### config.mk
export PLATFORM = ihp-sg13g2
export DESIGN_NAME = energy_trip_controller
export DESIGN_NICKNAME = d
export VERILOG_FILES = /design/src/rtl/energy_trip_controller.sv
export SDC_FILE = /design/constraint.sdc
export NUM_CORES = 1
export LEC_CHECK = 0
export BUFFER_PORTS_ARGS = -buffer_cell sg13g2_buf_4
export CAP_MARGIN = 20
export CELL_PAD_IN_SITES_DETAIL_PLACEMENT = 1
export CELL_PAD_IN_SITES_GLOBAL_PLACEMENT = 2
export CORE_ASPECT_RATIO = 1.2
export CORE_MARGIN = 25
export CORE_UTILIZATION = 32
export CTS_BUF_LIST = sg13g2_buf_16
export CTS_CLUSTER_DIAMETER = 80
export DETAILED_ROUTE_END_ITERATION = 8
export PLACE_DENSITY_LB_ADDON = 0.08
export SETUP_SLACK_MARGIN = 0.3
export SLEW_MARGIN = 20
export SYNTH_ARGS = -nofsm -noshare
export SYNTH_HDL_FRONTEND = slang
export SYNTH_SLANG_ARGS = --single-unit
### constraint.sdc
create_clock -name clk -period 3.1 [get_ports clk]
set_input_delay 0.155 -clock clk [delete_from_list [all_inputs] [get_ports clk]]
set_output_delay 0.155 -clock clk [all_outputs]
set_load 0.005 [all_outputs]
### src/rtl/energy_trip_controller.sv
// Energy meter back end: integrates power, debounces overload into relay trips
// with cooldown/retry, and latches a lockout on retry exhaustion or budget overrun.
module energy_trip_controller #(
    parameter int unsigned PWR_W         = 16,
    parameter int unsigned ENERGY_W      = 32,
    parameter int unsigned TRIP_DEBOUNCE = 4,
    parameter int unsigned COOLDOWN      = 16,
    parameter int unsigned MAX_RETRY     = 3
) (
    input  logic                clk,
    input  logic                reset,
    input  logic                enable,
    input  logic                sample_valid,
    input  logic [PWR_W-1:0]    power,
    input  logic                over_load,
    input  logic [ENERGY_W-1:0] energy_limit,
    input  logic                clear,
    output logic                relay_on,
    output logic                tripped,
    output logic                lockout,
    output logic                energy_alarm,
    output logic [1:0]          state,
    output logic [ENERGY_W-1:0] energy,
    output logic [15:0]         sample_count,
    output logic [PWR_W-1:0]    peak_power,
    output logic [1:0]          retry_count
);

    localparam int unsigned DEB_W  = $clog2(TRIP_DEBOUNCE + 1);
    localparam int unsigned COOL_W = $clog2(COOLDOWN + 1);
    localparam int unsigned SUM_W  = ENERGY_W + 1;

    localparam logic [DEB_W-1:0]    DEB_TRIP   = DEB_W'(TRIP_DEBOUNCE);
    localparam logic [COOL_W-1:0]   COOL_INIT  = COOL_W'(COOLDOWN);
    localparam logic [ENERGY_W-1:0] ENERGY_MAX = {ENERGY_W{1'b1}};
    localparam logic [15:0]         CNT_MAX    = 16'hFFFF;

    typedef enum logic [1:0] {
        ST_IDLE = 2'b00,
        ST_RUN  = 2'b01,
        ST_TRIP = 2'b10,
        ST_LOCK = 2'b11
    } state_e;

    state_e              state_q, state_d;
    logic [ENERGY_W-1:0] energy_q, energy_d;
    logic [15:0]         cnt_q, cnt_d;
    logic [PWR_W-1:0]    peak_q, peak_d;
    logic [1:0]          retry_q, retry_d;
    logic                alarm_q, alarm_d;
    logic [DEB_W-1:0]    deb_q, deb_d;
    logic [COOL_W-1:0]   cool_q, cool_d;
    logic                relay_q, tripped_q, lockout_q;
    logic [SUM_W-1:0]    energy_sum;

    // Accumulation and clear first, so exit decisions see this cycle's updated values.
    always_comb begin
        state_d    = state_q;
        energy_d   = energy_q;
        cnt_d      = cnt_q;
        peak_d     = peak_q;
        retry_d    = retry_q;
        alarm_d    = alarm_q;
        deb_d      = deb_q;
        cool_d     = cool_q;
        energy_sum = {1'b0, energy_q} + SUM_W'(power);

        if (state_q == ST_RUN && sample_valid && !clear) begin
            energy_d = energy_sum[ENERGY_W] ? ENERGY_MAX : energy_sum[ENERGY_W-1:0];
            if (cnt_q != CNT_MAX) begin
                cnt_d = cnt_q + 16'd1;
            end
            if (power > peak_q) begin
                peak_d = power;
            end
            deb_d = over_load ? deb_q + DEB_W'(1) : '0;
        end

        if (clear) begin
            energy_d = '0;
            cnt_d    = '0;
            peak_d   = '0;
            retry_d  = '0;
            alarm_d  = 1'b0;
            deb_d    = '0;
        end

        case (state_q)
            ST_IDLE: begin
                if (enable) begin
                    state_d = ST_RUN;
                end
            end
            ST_RUN: begin
                if (!enable) begin
                    state_d = ST_IDLE;
                    deb_d   = '0;
                end else if (energy_limit != '0 && energy_d >= energy_limit) begin
                    alarm_d = 1'b1;
                    state_d = ST_LOCK;
                end else if (deb_d == DEB_TRIP) begin
                    state_d = ST_TRIP;
                    cool_d  = COOL_INIT;
                    deb_d   = '0;
                    if (retry_d != 2'd3) begin
                        retry_d = retry_d + 2'd1;
                    end
                end
            end
            ST_TRIP: begin
                cool_d = cool_q - COOL_W'(1);
                if (cool_q == COOL_W'(1)) begin
                    if (32'(retry_d) >= MAX_RETRY) begin
                        state_d = ST_LOCK;
                    end else if (enable) begin
                        state_d = ST_RUN;
                    end else begin
                        state_d = ST_IDLE;
                    end
                end
            end
            ST_LOCK: begin
                if (clear) begin
                    state_d = ST_IDLE;
                end
            end
            default: state_d = ST_IDLE;
        endcase
    end

    always_ff @(posedge clk) begin
        if (!reset) begin
            state_q   <= ST_IDLE;
            energy_q  <= '0;
            cnt_q     <= '0;
            peak_q    <= '0;
            retry_q   <= '0;
            alarm_q   <= 1'b0;
            deb_q     <= '0;
            cool_q    <= '0;
            relay_q   <= 1'b0;
            tripped_q <= 1'b0;
            lockout_q <= 1'b0;
        end else begin
            state_q   <= state_d;
            energy_q  <= energy_d;
            cnt_q     <= cnt_d;
            peak_q    <= peak_d;
            retry_q   <= retry_d;
            alarm_q   <= alarm_d;
            deb_q     <= deb_d;
            cool_q    <= cool_d;
            relay_q   <= (state_d == ST_RUN);
            tripped_q <= (state_d == ST_TRIP);
            lockout_q <= (state_d == ST_LOCK);
        end
    end

    assign relay_on     = relay_q;
    assign tripped      = tripped_q;
    assign lockout      = lockout_q;
    assign energy_alarm = alarm_q;
    assign state        = state_q;
    assign energy       = energy_q;
    assign sample_count = cnt_q;
    assign peak_power   = peak_q;
    assign retry_count  = retry_q;

endmodule

### After elaboration in Yosys (flattened, before gate mapping)

Cells that the tools add are included.

* equal/unequal tests: 13
* magnitude comparators: 3
* reductions and logical operators: 11
* bitwise gates (word level): 1
* $add $sub $neg: 5
* multiplexer cells: 33

Operators by type and width (number)
* $mux 32: 3
* $add 32x16->33: 1
* $ge 32x32->1: 1
* $reduce_bool 32->1: 1
* $mux 2: 13
* $mux 3: 7
* $add 16x1->16 const B: 1
* $gt 16x16->1: 1
* $ne 16x16->1 const B: 1
* $mux 5: 3
* $pmux 5 s2: 1
* $eq 2x2->1 const B: 4
* $pmux 2 s4: 1
* $ne 2x2->1 const B: 3
* $eq 5x1->1 const B: 1
* $mux 1: 5
* $sub 5x1->5 const B: 1
* $eq 2x1->1 const B: 2
* $reduce_and 2->1: 2
* $reduce_and 4->1: 1
* $add 3x1->3 const B: 1
* $eq 3x3->1 const B: 1
* $logic_and 1x1->1: 3
* $add 2x1->2 const B: 1
* other kinds (7): 7

* register bits after elaboration: 80
* output and inout port bits: 72
* logic and storage cells: 77
* input port bits: 54

### Depth between registers and ports, before layout

Gate-level depths: netlist of the first run.

* depth after elaboration: 11
* depth in mapped cells: 20

### Worst setup path after synthesis of the first run

No wires, ideal clock.

* path kind: reg-to-reg
* from: reg energy_q[6], in the netlist energy[6]
* to: reg cool_q[4]
* cell stages (with the launch flop): 19
* arrival: 2.401 ns
* period minus slack after synthesis: 2.517 ns
* setup time: 0.117 ns
* setup slack: 0.583 ns
* path buffers: 4
* cells stage by stage: dfrbpq_1 > buf_1 > xnor2_1 > or3_1 > nor4_2 > a21o_2 > a21o_2 > buf_8 > nand4_1 > and3_1 > or4_1 > or4_1 > nor3_2 > a221oi_1 > buf_4 > and4_1 > buf_2 > or4_1 > and2_1

* longest elaborated chain between the ends: 8

Ends and longest elaborated chain
* start, declared: RTL line 46 `logic [ENERGY_W-1:0] energy_q, energy_d;`
* start signal, assigned: RTL line 146 `energy_q <= energy_d;`
* $add 32x16->33: RTL line 66 `energy_sum = {1'b0, energy_q} + SUM_W'(power);`
* $mux 32: RTL line 69 `energy_d = energy_sum[ENERGY_W] ? ENERGY_MAX : energy_sum[ENERGY_W-1:0];`
* $mux 32 (*): RTL line 68 `if (state_q == ST_RUN && sample_valid && !clear) begin`
* $mux 32 (*): RTL line 79 `if (clear) begin`
* $ge 32x32->1 (*): RTL line 98 `end else if (energy_limit != '0 && energy_d >= energy_limit) begin`
* $logic_and 1x1->1 (*): RTL line 98
* $ne 2x2->1 (no line) (*)
* $reduce_and 4->1 (no line) (*)
* end signal, assigned: RTL line 152 `cool_q <= cool_d;`
* end, declared: RTL line 52 `logic [COOL_W-1:0] cool_q, cool_d;`

Every way passes the cells marked *; elsewhere a longest branch is shown, timed or not.
A chain may end at the register's enable or synchronous reset.

### Worst setup path after layout of the first run

* from: reg energy_q[8], in the netlist energy[8]
* to: reg cool_q[0]

Same word-level chain as after synthesis.

==> impl_results.md, run 1 <==
- Status: finished with violations
- Violations in the final reports: fanout limit
- Worst Hold End: peak_power[6]
- Rel. slew slack: 85.8%
- All-Layer GR Usage: between 8 and 9%
- Number of standard cells after synthesis: 1024
- Largest clock skew in the final design: 0.00750 ns
- Ant. Diodes: 0
- Number of global-route vias before repair: between 8000 and 9000
- Critical path required time: ~3.2 ns
- # Max-Cap Violations: 0
- Filler Cells Inserted: about 3000
- DIE WIDTH: about 230 um
- Number of remaining DRC errors: 0
- Number of top-level design ports: about 130
- Standard cell area after detailed placement: around 15000 um^2
- Leakage power: ~1.4 uW
- Clock latency reported for the late side of the worst-skew pair: ~0.22 ns
- First-pass GRT wire length: 60000 um
- Peak clock frequency supported by timing: ~350 MHz
- Time the worst path needs with I/O delays and setup: approximately 2.8 ns
- Tap cells: 0
- Cell Chain, Critical Path: a22oi_1, nor4_1, a221oi_1, buf_2, nand2_2, a21oi_2, buf_8, buf_8, buf_2, o21ai_1, a221oi_1, buf_2, o21ai_1, or4_1, a221oi_1, nand4_1, buf_2, buf_1, nand4_1, nand3_1, buf_4, o21ai_1
- Clk root buf: buf_16
- Layout area overhead: 28.8%
- DIE HEIGHT: 272 um
- Data arrival time of the worst path: around 2.9 ns
- Worst hold stages: 3
- Core Footprint: about 40000 um^2
- Fraction of layout cells with a size suffix above 1: between 10% and 20%
- Worst flop-to-flop path endpoint: cool_q[0]
- CP max-delay cell: or4_1
- RSZ-0062 raised after global routing: true
- Yosys top cell by area: dfrbpq_1
- Portion of total power attributed to the clock network: 40.5%
- Distinct cell type count after synthesis: 39
- DIE AREA: 63800 um^2
- Via-per-instance ratio: 6.02
- CTS tree: done
- Post-Synthesis Mean Instance Area: roughly 13 um^2
- Reg power frac: 49.0%
- Combinational cell fraction of total power: a little over a tenth
- Number of synthesized register bits: 80
- Register area share after synthesis: around 30%
- Internal: approximately 2300 uW
- Number of standard-cell rows in the floorplan: slightly below 60
- Cell area after synthesis: approximately 13000 um^2
- Starting utilization of the core area: roughly 32%
- Total Negative Setup Slacks: 0 ns
- Hold Violations, Final: 0
- Sink Count: 80
- Post-synth top area share: 29.9%
- Switching portion of total power: between 10% and 20%
- Reg-to-reg critical path startpoint: energy[8]
- Minimum setup slack among reg-to-reg paths: roughly 0.27 ns
- Fraction of the cycle the final worst path needs: 91.4%
- Setup Crit Path Kind: reg -> reg
- FF-to-FF path depth: 22
- Yosys warnings: 1
- Global placer's final weighted congestion: around 0.5
- PortBufs: 125
- Via count of the routed design: between 7000 and 8000
- TritonCTS buffer count: 17
- DP Wirelength: 33100 um
- Category of the worst setup path capture point: flip-flop
- Post-Layout Inst Area: 16900 um^2
- Hold buffers post-CTS: 0
- Pin count of the biggest net entering global routing: 17
- Total Routed Length: about 40000 um
- CTS max path bufs: 2
- Final Slew Violations: 0
- Number of H-tree branching levels: 4
- Iteration count of the initial detailed-routing pass: 4
- Total power per unit cell area: between 150 and 200 nW/um^2
- Number of nets with antenna violations after detailed routing: 0
- Switching pwr: about 560 uW
- Top fanout value on the critical path: 8
- Critical path launch point type: flip-flop
- Worst IR Drop VDD: roughly 0.015 V
- WL per Instance: roughly 31 um
- Antenna violations before repair: 0
- Worst Max-Slew Pin Slew: 0.357 ns
- Crit-path max cell delay: roughly 0.22 ns
- Clock-pin slew reported for the worst setup and hold paths after clock tree synthesis: approximately 0.030 ns
- Setup violators final: 0
- Number of nets in the layout: roughly 1400
- CP dominant cell by count: buf_2
- Number of max-fanout violations in the final report: 1
- Min-delay src: power[6]
- DRC marker count from the first detailed-route iteration: 397
- Overflow left after global routing: 0
- Path type of the worst min-delay path: in -> reg
- Top cells by area, synth: dfrbpq_1, a21oi_1, nor2_1, o21ai_1, nand2_1
## routing by layer
layer / vias to the layer above / wire length [um] / GRT usage [%]
Metal1: 4132 / - / -
Metal2: 3703 / 21900 / 20.6
Metal3: 111 / 18100 / 13.4
Metal4: 0 / 614 / 0.0343
Metal5: - / 0 / 0
## flip-flops by register name, summed over array words and instances (netlist names)
name / count
relay_on: 1
deb_q: 3
energy: 32
peak_power: 16
retry_count: 2
tripped: 1
energy_alarm: 1
state: 2
sample_count: 16
lockout: 1
cool_q: 5
## cell usage in the layout, fill, tap and decap left out, types with 21 or more instances in the layout
master and count:
a21oi_1 85, a221oi_1 30, a22oi_1 22, and2_1 29, buf_1 125, buf_2 25, buf_4 130, dfrbpq_1 72
inv_1 55, nand2_1 75, nand2b_1 37, nand3_1 35, nand4_1 22, nor2_1 106, nor2b_1 21, nor3_1 37
nor4_1 23, o21ai_1 85, tiehi 80, xnor2_1 36, xor2_1 25
## how the worst max path moves through the flow
stage	from	end	slack (ns)	cells past startpoint
global placement	power[12]	cool_q[4]	0.11	17
detailed placement	power[12]	tripped	0.03	17
global route	energy[9]	cool_q[0]	0.07	22
CTS	state[0]	cool_q[4]	0.29	15
finish	energy[8]	cool_q[0]	0.27	22
floorplan	energy[6]	cool_q[4]	0.58	18
## final cells by class
cell class | instances | area (um^2) | area share (%)
Inverter | 55 | 299 | 1.77
Clock buffer | 17 | 771 | 4.56
Multi-Input combinational cell | 800 | 8130 | 48.1
Tie cell | 80 | 581 | 3.44
Sequential cell | 80 | 3930 | 23.3
Timing Repair Buffer | 287 | 3190 | 18.9
## power by group through the flow
stage / logic [uW] / clock network, uW / registers, uW
after floorplan: 176 / 0 / 1420
after global placement: 283 / 0 / 1430
after detailed placement: 283 / 0 / 1430
after CTS: 288 / 1200 / 1410
after global routing: 337 / 1240 / 1410
final: 303 / 1170 / 1410
## logic make-up after synthesis
kind of cell	after synthesis	share of synthesized area [%]
AOI/OAI and AO/OA	250	19.5
DFF	80	29.9
buffers and inverters	143	9.34
muxes	12	1.66
other	1	0.0553
and+or+nand+nor	477	32.8
xor gates and xnor gates	61	6.75
## through the flow
step | total power [uW] | std cells | util (%) | hold slack [ns] | worst slack (ns)
global route | 2990 | 1319 | 41.8 | 0.0854 | 0.0741
floorplan | 1600 | 1103 | - | 0.274 | 0.583
global placement | 1710 | 1229 | 37.8 | 0.306 | 0.106
detailed placement | 1710 | 1229 | 37.8 | 0.310 | 0.0258
CTS | 2900 | 1270 | 40.3 | 0.0844 | 0.287
finish | 2890 | 1319 | 41.8 | 0.124 | 0.265
## cell usage after synthesis
library cell	instances
a21oi_1	92
and2_1	32
a21o_1	16
and2_2	1
a221oi_1	30
nor2b_2	1
nand2_1	77
nand3_1	35
dfrbpq_1	80
nand3b_1	7
and3_1	16
inv_1	55
buf_4	13
nand2_2	3
mux2_1	12
xor2_1	25
nor3_1	43
nand2b_2	1
or3_1	6
a21o_2	2
and4_1	6
nand2b_1	38
a22oi_1	22
tiehi	1
o21ai_1	85
a21oi_2	3
xnor2_1	36
nor4_2	2
nor2_2	2
buf_1	49
nor4_1	27
buf_8	10
nand4_1	22
nor2_1	109
or4_1	7
nor2b_1	21
or2_1	20
buf_2	16
nor3_2	1
## worst max-delay path, delay by kind of cell, from the launching register on
kind | cells | cell delay (ns)
compound gates | 8 | 1.00
buf+inv | 8 | 0.82
simple gates | 6 | 0.67
flops | 1 | 0.21
## repair_timing
action	in CTS	in global routing
resized for setup	11	46
pin swaps	18	59
setup endpoints to repair	14	14
setup buffers	24	49
Note: power is estimated with default switching activity, not from simulation.
==> run 2: changes to the inputs <==
CORE_ASPECT_RATIO = 1.75   (was 1.2)
==> run 2 against run 1 <==
The run still ends with fanout limit unresolved. Global-route usage increased by 0.20 points. Final cell count increased by 0.45%. Register-to-register slack improved by 0.02 ns. Via count increased by 3.8%. Non-clock buffer count increased by 6. Sequential share of layout area about the same. Clock power about the same. Critical endpoint is now relay_on. Largest cell class unchanged. Largest power group unchanged. Highest routed layer unchanged.
==> impl_results.md, run 2 (synthesis gave the netlist of run 1 again) <==
- Status: finished with violations (unchanged)
- Violations in the final reports: fanout limit (unchanged)
- CP max-delay cell: a221oi_1 (was or4_1)
- CTS tree: done (unchanged)
- Setup violators final: 0 (unchanged)
- Cell Chain, Critical Path: xnor2_1, nor4_1, a221oi_1, nand2_2, a21oi_2, buf_8, nor3_2, o21ai_1, mux2_1, a221oi_1, nor3_2, a221oi_1, buf_1, a22oi_1, buf_2, buf_1, a21o_1, a21oi_1 (was a22oi_1, nor4_1, a221oi_1, buf_2, nand2_2, a21oi_2, buf_8, buf_8, buf_2, o21ai_1, a221oi_1, buf_2, o21ai_1, or4_1, a221oi_1, nand4_1, buf_2, buf_1, nand4_1, nand3_1, buf_4, o21ai_1)
- DIE WIDTH: 203 um (was 235 um)
- Hold buffers post-CTS: 0 (unchanged)
- Layout area overhead: 28.8% (about the same)
- Antenna violations before repair: 0 (unchanged)
- Pin count of the biggest net entering global routing: 17 (unchanged)
- Iteration count of the initial detailed-routing pass: 5 (was 4)
- Share of the core filled with cells in the final layout: 42.0% (was 41.8%)
- Core Footprint: 40300 um^2 (was 40400 um^2)
- Clock latency reported for the late side of the worst-skew pair: 0.22 ns (about the same)
- Number of top-level design ports: 126 (unchanged)
- Switching portion of total power: 19.6% (was 19.5%)
- Hold Violations, Final: 0 (unchanged)
- Crit-path max cell delay: 0.28 ns (was 0.22 ns)
- DIE HEIGHT: 318 um (was 272 um)
- Peak clock frequency supported by timing: 355 MHz (was 353 MHz)
- FF+latch area: 3930 um^2 (about the same)
- Top fanout value on the critical path: 5 (was 8)
- DIE AREA: 64500 um^2 (was 63800 um^2)
- Combinational cell fraction of total power: 10.5% (about the same)
- Total Negative Setup Slacks: 0 ns (unchanged)
- Largest register FFs: 32 (unchanged)
- Fraction of the cycle the final worst path needs: 90.9% (was 91.4%)
- Global placer's final weighted congestion: 0.508 (was 0.513)
- Area used by multi-input combinational logic: 8180 um^2 (was 8130 um^2)
- Total Routed Length: 42700 um (was 40700 um)
- Starting utilization of the core area: 32.6% (was 32.5%)
- TritonCTS buffer count: 17 (unchanged)
- Tap cells: 0 (unchanged)
- Final Slew Violations: 0 (unchanged)
- Number of remaining DRC errors: 0 (unchanged)
- Worst IR Drop VDD: 0.00736 V (was 0.0151 V)
- Rel. slew slack: 83.3% (was 85.8%)
- Most frequent cells in the layout: buf_1, buf_4, nor2_1 (was buf_4, buf_1, nor2_1)
- Data arrival time of the worst path: 2.91 ns (was 2.92 ns)
- Largest clock skew in the final design: 0.00753 ns (was 0.00750 ns)
- Clock-pin slew reported for the worst setup and hold paths after clock tree synthesis: 0.03 ns (about the same)
- Worst setup slack before clock tree synthesis: -0.0815 ns (was 0.0258 ns)
- All-Layer GR Usage: 8.53% (was 8.32%)
- First-pass GRT wire length: 61400 um (was 60000 um)
- RSZ-0062 raised after global routing: true (unchanged)
- Time the worst path needs with I/O delays and setup: 2.82 ns (was 2.83 ns)
- Number of max-fanout violations in the final report: 1 (unchanged)
- Number of H-tree branching levels: 4 (unchanged)
- Internal: 2320 uW (about the same)
- WP buf/inv: 4 (was 8)
- Critical path launch point type: flip-flop (unchanged)
- Setup ws final: 0.281 ns (was 0.265 ns)
- Total power per unit cell area: 171 nW/um^2 (about the same)
- Portion of total power attributed to the clock network: 40.4% (was 40.5%)
- Number of nets with antenna violations after detailed routing: 0 (unchanged)
- Via count of the routed design: 8246 (was 7946)
- Most common library cell in the layout ignoring fill and taps: buf_1 (was buf_4)
- Clk root buf: buf_16 (unchanged)
- Switching pwr: 564 uW (was 563 uW)
- CTS max path bufs: 2 (unchanged)
- Sink Count: 80 (unchanged)
- Critical path required time: 3.19 ns (about the same)
- Post-route total power: 2880 uW (was 2890 uW)
- Path type of the worst min-delay path: in -> reg (unchanged)
- CP dominant cell by count: a221oi_1 (was buf_2)
- # Max-Cap Violations: 0 (unchanged)
- Overflow left after global routing: 0 (unchanged)
- Worst Max-Slew Pin Slew: 0.418 ns (was 0.357 ns)
- Reg power frac: 49.1% (was 49.0%)
- Category of the worst setup path capture point: flip-flop (unchanged)
- PortBufs: 125 (unchanged)
- Kind of cell adding the most delay to the critical path: compound AO/OA/AOI/OAI gates (unchanged)
- Number of standard-cell rows in the floorplan: 70 (was 58)
- Setup Crit Path Kind: reg -> reg (unchanged)
- Fraction of layout cells with a size suffix above 1: 17.4% (was 17.7%)
- DRC marker count from the first detailed-route iteration: 559 (was 397)
- WL per Instance: 32.2 um (was 30.8 um)
- Via-per-instance ratio: 6.22 (was 6.02)
- Number of nets in the layout: 1381 (was 1375)
- DP Wirelength: 34500 um (was 33100 um)
- Filler Cells Inserted: 2997 (was 3006)
- Number of global-route vias before repair: 8051 (was 8203)
- Ant. Diodes: 0 (unchanged)
- Leakage power: 1.42 uW (was 1.44 uW)
-- run 2: changes by cell type in the layout (fill, tap and decap cells not counted), moves of 2 or more --
cell and change:
buf_1 +15, nor3_2 +3, buf_8 -6, buf_2 -4
a21oi_2 +2, nor3_1 -3, a21oi_1 -2
-- run 2: layer usage --
layer   up-vias  wire length, um  global-route usage [%]
Metal5        -                0                       0
Metal2     3901            24500                    23.4
Metal1     4138                -                       -
Metal4        0             2440                   0.985
Metal3      207            15800                    11.1
-- run 2: path summary, 6_finish.rpt --
path | from | to | slack [ns] | cells past startpoint
worst min register to register | sample_count[15] | sample_count[15] | 0.31 | 2
worst max register to register | energy[11] | relay_on | 0.28 | 18
worst max-delay path | energy[11] | relay_on | 0.28 | 18
worst min-delay path | power[13] | peak_power[13] | 0.12 | 3
-- run 2: repair_timing --
action	4_1_cts	5_1_grt
endpoints found under the setup margin	14	14
pin swaps	19	54
gates resized for setup	9	48
setup buffers	28	45
-- run 2: layout make-up --
type	instances	share of cell area, %
multi-input cells	800	48.4
flip-flops and latches	80	23.3
repair buffers	293	18.5
clock buffers	17	4.56
tie cells	80	3.44
inverters	55	1.78
-- run 2: power by group through the flow --
stage / Clock [uW] / Sequential, uW / Combinational [uW]
after floorplan: 0 / 1420 / 176
after global placement: 0 / 1430 / 287
after detailed placement: 0 / 1430 / 286
after CTS: 1200 / 1410 / 295
after global routing: 1240 / 1410 / 336
final: 1160 / 1410 / 304
-- run 2: metrics by stage --
stage / instances / instance area (um^2) / hold slack, ns
after floorplan: 1103 / 13700 / 0.274
after global placement: 1235 / 15300 / 0.308
after detailed placement: 1235 / 15300 / 0.310
after global routing: 1325 / 16900 / 0.0828
after CTS: 1280 / 16300 / 0.0892
final: 1325 / 16900 / 0.122
-- run 2: worst min-delay path, stage by stage --
cell and delay [ns]:
buf_4 0.07, nand2_1 0.04, a21oi_1 0.05
